**config.mk**
```make
export PLATFORM = ihp-sg13g2
export DESIGN_NAME = tick_timer
export DESIGN_NICKNAME = d
export VERILOG_FILES = /design/src/rtl/seq_checker_tick.sv
export SDC_FILE = /design/constraint.sdc
export NUM_CORES = 1
export LEC_CHECK = 0
export BUFFER_PORTS_ARGS = -buffer_cell sg13g2_buf_2
export CAP_MARGIN = 10
export CORE_AREA = 22 22 85 88
export DETAILED_ROUTE_END_ITERATION = 8
export DIE_AREA = 0 0 107 110
export SLEW_MARGIN = 20
export SYNTH_ARGS = -nofsm -noshare
export SYNTH_HDL_FRONTEND = slang
export SYNTH_SLANG_ARGS = --single-unit
```
**constraint.sdc**
```tcl
create_clock -name clk -period 1.37 [get_ports clk]
set_input_delay 0 -clock clk [delete_from_list [all_inputs] [get_ports clk]]
set_output_delay 0 -clock clk [all_outputs]
set_load 0.05 [all_outputs]
```
**src/rtl/seq_checker_tick.sv**
```systemverilog
// Inactivity timer: counts tick pulses, flags the tick that reaches TIMEOUT_TICKS.
module tick_timer #(
  parameter int TIMEOUT_TICKS = 1000
) (
  input  logic clk,
  input  logic rst_n,
  input  logic clr_i,   // restart the count; wins over en_i
  input  logic en_i,    // one tick pulse to count
  output logic tc_o     // this tick is the TIMEOUT_TICKS-th since the last clear
);

  localparam int CNT_W = $clog2(TIMEOUT_TICKS + 1);
  localparam logic [CNT_W-1:0] LAST_VAL = CNT_W'(TIMEOUT_TICKS - 1);
  localparam logic [CNT_W-1:0] SAT_VAL  = CNT_W'(TIMEOUT_TICKS);

  logic [CNT_W-1:0] count_q, count_d;

  // Terminal count is combinational so the owner can react on the same edge
  // as the final tick.
  assign tc_o = en_i && (count_q == LAST_VAL);

  // Next count: clear has priority, otherwise count ticks up to saturation.
  always_comb begin
    count_d = count_q;
    if (clr_i) begin
      count_d = '0;
    end else if (en_i && (count_q != SAT_VAL)) begin
      count_d = count_q + CNT_W'(1);
    end
  end

  // Count register.
  always_ff @(posedge clk or negedge rst_n) begin
    if (!rst_n) begin
      count_q <= '0;
    end else begin
      count_q <= count_d;
    end
  end

endmodule

```
### After elaboration in Yosys (flattened, before gate mapping)

Cells that the tools add are included.

* add/subtract/negate cells: 1
* equal/unequal tests: 2
* reductions and logical operators: 3
* muxes and demuxes: 2

Operators by type and width (count)
* two-way mux 10 bit: 2
* adder 10 x 1 -> 10 bit, second input constant: 1
* equality test 10 bit, second input constant: 1
* != test 10 bit, second input constant: 1
* logical AND 1 bit: 2
* nonzero test 2 bit: 1

* output and inout port bits: 1
* bits in registers: 10
* word-level logic and storage cells: 9

### Logic depth before layout (Yosys ltp)

Gate-level depths: netlist of run 1.

* depth after elaboration: 4
* mapped depth: 4
* mapped depth without buffers: 4

### Worst setup path after synthesis of run 1

Ideal clock, no wire load.

* path kind: register -> output
* from: register count_q[7]
* to: output port tc_o
* data arrival time: 0.973 ns
* stages on the path, launching flop included: 4
* required time: 1.370 ns
* slack: 0.397 ns
* path through: dfrbpq_1 and4_1 nand3b_1 nor3_1

* cells in the longest elaborated chain, start to end: 2

Ends and longest elaborated chain
* start, declared: RTL line 16 `logic [CNT_W-1:0] count_q, count_d;`
* start signal, assigned: RTL line 37 `count_q <= count_d;`
* equality test 10 bit: RTL line 20 `assign tc_o = en_i && (count_q == LAST_VAL);`
* logical AND 1 bit: RTL line 20
* end, declared: RTL line 9 `output logic tc_o`

No other way between the ends.

### Final worst setup path of run 1

* from: register count_q[5]
* to: output port tc_o

Same word-level chain as after synthesis.

==> results of run 1 <==
## logic make-up after synthesis
family                 share of synthesized area (%)
AO/OA/AOI/OAI                                   2.02
AND/OR/NAND/NOR                                 27.6
XOR/XNOR                                        14.5
buffers and inverters                           1.41
flip-flops                                      54.4
## cells in the final DEF (no fill, tap or decap), types with 2 or more instances in the layout
cell type and count:
sg13g2_nand2_1 4, sg13g2_buf_1 2, sg13g2_xor2_1 5, sg13g2_xnor2_1 4, sg13g2_dfrbpq_1 10, sg13g2_nand4_1 3
sg13g2_buf_2 7, sg13g2_nand3_1 2, sg13g2_nor2_1 11, sg13g2_nor3_1 3
## synth_stat cells
cell / number
sg13g2_nand3b_1: 1
sg13g2_nor3_1: 3
sg13g2_buf_1: 1
sg13g2_nand2b_1: 1
sg13g2_nand4_1: 3
sg13g2_xnor2_1: 4
sg13g2_nor2b_1: 1
sg13g2_nor2_1: 11
sg13g2_and4_2: 1
sg13g2_nand3_1: 2
sg13g2_nand2_1: 4
sg13g2_o21ai_1: 1
sg13g2_and4_1: 1
sg13g2_xor2_1: 5
sg13g2_dfrbpq_1: 10
sg13g2_a21oi_1: 1
sg13g2_inv_1: 1
## worst max path at each step
| stage | slack (ns) | end |
|---|---|---|
| 2_1_floorplan | 0.40 | tc_o |
| 3_3_place_gp | 0.49 | count_q[6] |
| 3_5_place_dp | 0.47 | count_q[8] |
| 4_1_cts | 0.37 | tc_o |
| 5_1_grt | 0.31 | tc_o |
| 6_report | 0.39 | tc_o |
## where the power goes
group | internal [mW] | switching [mW]
logic | 0.00836 | 0.0102
registers | 0.397 | 0.00338
clock network | 0.0435 | 0.0590
total | 0.449 | 0.0726
## critical path, stage by stage, from the launching register on
cell and delay (ns):
sg13g2_dfrbpq_1 0.23, sg13g2_and4_1 0.16, sg13g2_nand3b_1 0.12, sg13g2_nor3_1 0.13
sg13g2_buf_2 0.18
## area by class of cell
type | instances | share of cell area (%)
multi-input cells | 39 | 40.3
inverters | 1 | 0.551
repair buffers | 7 | 6.80
clock buffers | 3 | 2.76
flip-flops and latches | 10 | 49.6
## per-layer routing
layer	track usage, %	vias to the layer above	part of all wire (%)
Metal3	2.77	2	45
Metal2	4.25	136	54
Metal4	0	0	1.0
Metal5	0	-	0
Metal1	-	199	-
==> qor.log, run 1 <==
INFO  critical_path  timing_worst_setup_path_type=reg2out
INFO  sta            timing_hold_violations_final=0
INFO  yosys          postSynthAreaPerCell=17.6um2
INFO  global_route   grt_overall_usage=1.72%
INFO  run_status     result_of_the_run=completed
INFO  sta            rsz0062_at_grt=no
INFO  power_and_ir_drop total_power=0.522mW
INFO  routing        drtIter0Drc=40
INFO  routing        first_pass_iters=4
INFO  clock_network  cts_hold_repair.buffers=1
INFO  critical_path  r2r_start=count_q[0]
INFO  final_layout   area.growth.synth_to_final=9.68%
INFO  final_layout   finalCoreUtilization=24.4%
INFO  sta            final.min_clock_period=0.983ns
INFO  clock_network  postCtsSetupBuffers=0
INFO  sta            finalCritPeriodShare=71.7%
INFO  critical_path  r2r_setup_slack=0.46ns
INFO  yosys          yosysWarningCount=1
INFO  yosys          synth.net_count=55
INFO  sta            finalWorstSetupSlack=0.387ns
INFO  yosys          synth_top_cell_by_area=sg13g2_dfrbpq_1
INFO  final_layout   fin_cells=60
INFO  global_route   grt_pass1_vias=355
INFO  clock_network  max-clock-path-buffers=2
INFO  critical_path  critical_path.endpoint_type=output port
INFO  routing        route.vias.total=337
INFO  floorplanning  tap_cells=0
INFO  clock_network  htree_levels=1
INFO  clock_network  tritoncts.num_buffers=3
INFO  worst_hold_path timing.hold.worst.class=in2async
INFO  global_route   antenna_found_initial=0
INFO  critical_path  crit_path_max_fanout=4
INFO  clock_network  clkLatencyLatePin=0.16ns
INFO  place          port-buffer-count=4
INFO  critical_path  cp-startpoint=count_q[5]
INFO  sta            finalMaxSlewViolations=0
INFO  yosys          synth_cell_types=17
INFO  clock_network  cts_clock_pin_slew_for_the_worst_setup_and_hold_paths=0.06ns
INFO  routing        wl_metal3=576um
INFO  power_and_ir_drop irDropWorstVdd=1.03mV
INFO  final_layout   final_layout_size_suffix_gt1_share=13.3%
INFO  critical_path  timing.critical_path.from_type=flop
INFO  yosys          synth_top_cell_area_share=54.4%
INFO  sta            setup_viol=0
INFO  clock_network  clock_sinks=10
INFO  floorplanning  die_y=110um
INFO  yosys          synth.yosys.seq_area_share=54.4%
INFO  yosys          ys_ff_latch=10
INFO  place          routabilityCongestion=0.462
INFO  global_route   grt_first_pass_wirelength=2.05mm
INFO  sta            max_freq=1020MHz
INFO  final_layout   final-seq-area=490um2
INFO  sta            max_fanout_violation_count=0
INFO  run            cap_violations=0
INFO  routing        final_antenna_net_count=0
INFO  final_layout   antenna_cells_inserted=0
INFO  critical_path  required=1.37ns
INFO  floorplanning  die_x=107um
INFO  clock_network  clock_tree_from_tritoncts=done
INFO  routing        detail_route.wirelength=1.27mm
INFO  floorplanning  initial_utilization=22.3%
INFO  final_layout   nFillCells=290
INFO  sta            fin_skew=0.000661ns
INFO  final_layout   largest_reg_flops=10
INFO  place          cell_area_after_placement=943um2
INFO  global_route   gr-total-overflow=0
INFO  floorplanning  core_box_area=4040um2
INFO  power_and_ir_drop static-leakage-power=191nW
INFO  sta            worst_hold_slack=0.0617ns
INFO  clock_network  cts_repair_resize_count=0
INFO  critical_path  reg2reg_depth=4
INFO  final_layout   top_regs=count_q: 10 flops
INFO  yosys          synth_top_cells_by_area=sg13g2_dfrbpq_1 (54%), sg13g2_nor2_1 (8.9%), sg13g2_xor2_1 (8.1%)
INFO  floorplanning  design.portCount=5
INFO  final_layout   multi_input_comb_area=397um2
INFO  routing        route.detailed.drc=0
INFO  routing        routed-wl-metal4=13um
INFO  sta            relSlewSlack=91.7%
INFO  critical_path  r2r_end=count_q[6]
INFO  routing        wl_metal2=684um
INFO  yosys          synthCells=51
INFO  final_layout   final_cell_area=987um2
INFO  power_and_ir_drop power-per-cell-area=529nW/um2
INFO  global_route   pin_count_of_the_biggest_net_entering_global_routing=9
INFO  critical_path  arrival=0.98ns
INFO  sta            total_negative_slack=0ns
INFO  clock_network  cts.root.buffer_cell=sg13g2_buf_2
INFO  floorplanning  row_count=17
INFO  place          place.detailed.instances=56
INFO  final_layout   final_nets=66
INFO  routing        wl_per_cell=21.2um
INFO  place          place_worst_setup_slack=0.473ns
INFO  final_layout   top_register=count_q
INFO  sta            worst_slew_pin_slew=0.207ns
INFO  floorplanning  die_area=11800um2
INFO  routing        vias_per_cell=5.62
INFO  yosys          synthesis.area=900um2
Note: power is estimated with default switching activity, not from simulation.
==> run 2: changes to the inputs <==
--- a/config.mk
+++ b/config.mk
@@ -5,6 +5,7 @@
 export SDC_FILE = /design/constraint.sdc
 export NUM_CORES = 1
 export LEC_CHECK = 0
+export ABC_AREA = 1
 export BUFFER_PORTS_ARGS = -buffer_cell sg13g2_buf_2
 export CAP_MARGIN = 10
 export CORE_AREA = 22 22 85 88
==> constraint.sdc (replaced) <==
create_clock -name clk -period 0.9 [get_ports clk]
set_input_delay 0 -clock clk [delete_from_list [all_inputs] [get_ports clk]]
set_output_delay 0 -clock clk [all_outputs]
set_load 0.05 [all_outputs]
==> run 2 against run 1 <==
  * The run now ends with setup timing unresolved
  * Total power is 58% higher
  * Worst hold slack worse by 0.035 ns
  * Register-to-register slack worse by 0.50 ns
  * Combinational power grew to 2.9 times the previous value
  * Flip-flop and latch count stayed put
  * Largest power group unchanged
  * Critical path depth is 3 higher
==> qor.log, run 2 <==
INFO  run_status     result_of_the_run=finished, violations left
INFO  run_status     violated_checks=setup timing
INFO  worst_hold_path timing.hold.worst.class=in2reg
INFO  sta            relSlewSlack=93.0% [+1.3 points]
INFO  sta            final.min_clock_period=0.940ns
INFO  place          place_hpwl=1.30mm
INFO  clock_network  clkLatencyLatePin=0.16ns [about the same]
INFO  global_route   grt_overall_usage=2.35% [+0.63 points]
INFO  floorplanning  die_y=110um [unchanged]
INFO  routing        detail_route.wirelength=2.03mm [+60%]
INFO  critical_path  cp-startpoint=count_q[5]
INFO  critical_path  crit_path_max_fanout=6 [+2]
INFO  clock_network  clock_sinks=10 [unchanged]
INFO  power_and_ir_drop static-leakage-power=172nW [-9.9%]
INFO  final_layout   layout.cells.most_common=sg13g2_buf_1
INFO  sta            setup_viol=9 [+9]
INFO  critical_path  r2r_end=count_q[6]
INFO  sta            worst_hold_slack=0.0263ns [-0.0353 ns]
INFO  critical_path  cp_cell_sequence=nand2_2 -> nor3_2 -> nand2_2 -> nand2_2 -> nor2_2 -> xnor2_1 -> nor2_1
INFO  critical_path  critical_path.max_stage_delay=0.20ns [-0.03 ns]
INFO  critical_path  arrival=0.98ns [about the same]
INFO  sta            timing_hold_violations_final=0 [unchanged]
INFO  yosys          synth_ff_type=sg13g2_dfrbpq_1
INFO  routing        first_pass_iters=4 [unchanged]
INFO  power_and_ir_drop power-per-cell-area=625nW/um2 [+18%]
INFO  sta            finalCritPeriodShare=104%
INFO  routing        route.vias.total=563 [+67%]
INFO  floorplanning  die_x=107um [unchanged]
INFO  place          place_worst_setup_slack=-0.0140ns [-0.487 ns]
INFO  critical_path  timing_worst_setup_path_type=reg2reg
INFO  sta            worst_slew_pin_slew=0.175ns [-0.0324 ns]
INFO  yosys          ys_ff_latch=10 [unchanged]
INFO  critical_path  timing.critical_path.to=count_q[6]
INFO  sta            finalMaxSlewViolations=0 [unchanged]
INFO  sta            max_freq=1060MHz
INFO  final_layout   final_nets=105 [+59%]
INFO  sta            fin_skew=0.000230ns [-0.000431 ns]
INFO  yosys          yosysWarningCount=1 [unchanged]
INFO  final_layout   top_regs=count_q: 10 flops
INFO  final_layout   top_register=count_q
INFO  critical_path  reg2reg_depth=7 [+3]
INFO  yosys          synthCells=70 [+37%]
INFO  global_route   gr-total-overflow=0 [unchanged]
INFO  clock_network  clock_tree_from_tritoncts=done
INFO  global_route   grt_first_pass_wirelength=3.07mm [+49%]
INFO  critical_path  required=0.94ns [-0.43 ns]
INFO  global_route   pin_count_of_the_biggest_net_entering_global_routing=9 [unchanged]
INFO  yosys          synth.most_common_cell=sg13g2_nor2_1
INFO  critical_path  r2r_start=count_q[5]
INFO  sta            finalWorstSetupSlack=-0.0398ns [-0.427 ns]
INFO  clock_network  htree_levels=1 [unchanged]
INFO  clock_network  max-clock-path-buffers=2 [unchanged]
INFO  final_layout   most_frequent_cells_in_the_layout=sg13g2_buf_1 (21), sg13g2_nand2_1 (8), sg13g2_nor2_1 (8)
INFO  yosys          synth_top_cell_by_area=sg13g2_dfrbpq_1
INFO  floorplanning  core_box_area=4040um2 [unchanged]
INFO  clock_network  cts.root.buffer_cell=sg13g2_buf_2
INFO  power_and_ir_drop irDropWorstVdd=2.93mV [+180%]
INFO  floorplanning  design.portCount=5 [unchanged]
INFO  final_layout   finalCoreUtilization=32.7% [+8.3 points]
INFO  final_layout   antenna_cells_inserted=0 [unchanged]
INFO  final_layout   final_layout_size_suffix_gt1_share=31.3% [+18 points]
INFO  critical_path  crit_path_top_delay_cell=sg13g2_dfrbpq_2
INFO  critical_path  timing.critical_path.mode_cell=sg13g2_nand2_2
INFO  yosys          synth.top_cells.by_count=sg13g2_nor2_1 (11), sg13g2_dfrbpq_1 (10), sg13g2_nand2_1 (9)
INFO  final_layout   area.growth.synth_to_final=31.1%
INFO  critical_path  r2r_setup_slack=-0.04ns [-0.50 ns]
INFO  place          routabilityCongestion=0.464 [+0.41%]
INFO  yosys          synthesis.area=1010um2 [+12%]
INFO  global_route   antenna_found_initial=0 [unchanged]
INFO  routing        wl_per_cell=20.5um [-3.3%]
INFO  routing        vias_per_cell=5.69 [+1.2%]
INFO  sta            max_fanout_violation_count=0 [unchanged]
INFO  critical_path  critical_path.endpoint_type=flop
INFO  critical_path  timing.critical_path.from_type=flop
INFO  yosys          synth_cell_types=19 [+2]
INFO  final_layout   nFillCells=283 [-2.4%]
INFO  yosys          synth.yosys.seq_area_share=48.6% [-5.9 points]
INFO  floorplanning  tap_cells=0 [unchanged]
INFO  floorplanning  initial_utilization=25.0% [+2.7 points]
INFO  yosys          synth_top_cells_by_area=sg13g2_dfrbpq_1 (49%), sg13g2_nor2_1 (7.9%), sg13g2_nand2_1 (6.5%)
INFO  final_layout   largest_reg_flops=10 [unchanged]
INFO  sta            rsz0062_at_grt=yes
INFO  run            cap_violations=0 [unchanged]
INFO  yosys          postSynthAreaPerCell=14.4um2 [-18%]
INFO  floorplanning  die_area=11800um2 [unchanged]
INFO  yosys          synth_top_cell_area_share=48.6% [-5.9 points]
INFO  clock_network  cts_hold_repair.buffers=0 [-1]
INFO  place          port-buffer-count=4 [unchanged]
INFO  routing        route.detailed.drc=0 [unchanged]
INFO  global_route   grt_pass1_vias=558 [+57%]
INFO  routing        final_antenna_net_count=0 [unchanged]
INFO  yosys          synth.net_count=74 [+35%]
INFO  clock_network  tritoncts.num_buffers=3 [unchanged]
INFO  routing        drtIter0Drc=47 [+18%]
INFO  clock_network  cts_clock_pin_slew_for_the_worst_setup_and_hold_paths=0.06ns [about the same]
INFO  floorplanning  row_count=17 [unchanged]
[run 2: layout make-up]
type                       count  area, um2  share of cell area, %
clock buffer                   3       27.2                   2.06
inverter                       8       47.2                   3.57
multi-input combinational     52        521                   39.4
sequential                    10        501                   37.9
timing repair buffer          26        227                   17.1
[run 2: routing by layer]
metal | vias up | wire, um | GRT usage, %
Metal3 | 18 | 820 | 3.41
Metal5 | - | 0 | 0
Metal4 | 0 | 98 | 0
Metal1 | 294 | - | -
Metal2 | 251 | 1110 | 6.29
[run 2: worst min path at each step]
| stage | slack [ns] | to | depth (start not counted) | start |
|---|---|---|---|---|
| final | 0.03 | count_q[6] | 2 | clr_i |
| after global routing | 0.03 | count_q[6] | 1 | rst_n |
| after CTS | 0.02 | count_q[0] | 2 | clr_i |
| after detailed placement | 0.20 | count_q[0] | 2 | clr_i |
| after global placement | 0.20 | count_q[0] | 2 | clr_i |
| after floorplan | 0.06 | count_q[0] | 1 | clr_i |
[run 2: timing repair]
| action | 4_1_cts | 5_1_grt |
|---|---|---|
| gates resized for setup | 5 | 15 |
| endpoints found under the setup margin | 7 | 11 |
| pin swaps | 5 | 13 |
| setup buffers | 10 | 7 |
[run 2: metrics by stage]
| step | instances | area (um2) | total power [mW] | setup TNS, ns |
|---|---|---|---|---|
| 6_report | 99 | 1320 | 0.827 | -0.140 |
| 5_1_grt | 99 | 1320 | 0.861 | -0.912 |
| 4_1_cts | 92 | 1200 | 0.817 | -0.0263 |
| 3_5_place_dp | 79 | 1080 | 0.661 | -0.0217 |
| 3_3_place_gp | 79 | 1080 | 0.660 | -0.0590 |
| 2_1_floorplan | 70 | 1010 | 0.639 | 0 |
[run 2: critical path: cells and delay by family, from the launching register on]
| kind | cells | cell delay (ns) |
|---|---|---|
| XOR/XNOR | 1 | 0.09 |
| flip-flops | 1 | 0.20 |
| AND/OR/NAND/NOR | 6 | 0.54 |
[run 2: cell families after synthesis]
group / count (synthesis) / share of synthesized area [%]
flops: 10 / 48.6
compound gates: 7 / 6.29
simple gates: 43 / 37.9
buf+inv: 8 / 4.32
xor+xnor: 2 / 2.88
[run 2: report_power, final]
| part | switching [mW] | internal (mW) |
|---|---|---|
| Combinational | 0.0297 | 0.0234 |
| Sequential | 0.00601 | 0.610 |
| Clock | 0.0917 | 0.0664 |
| Total | 0.127 | 0.700 |
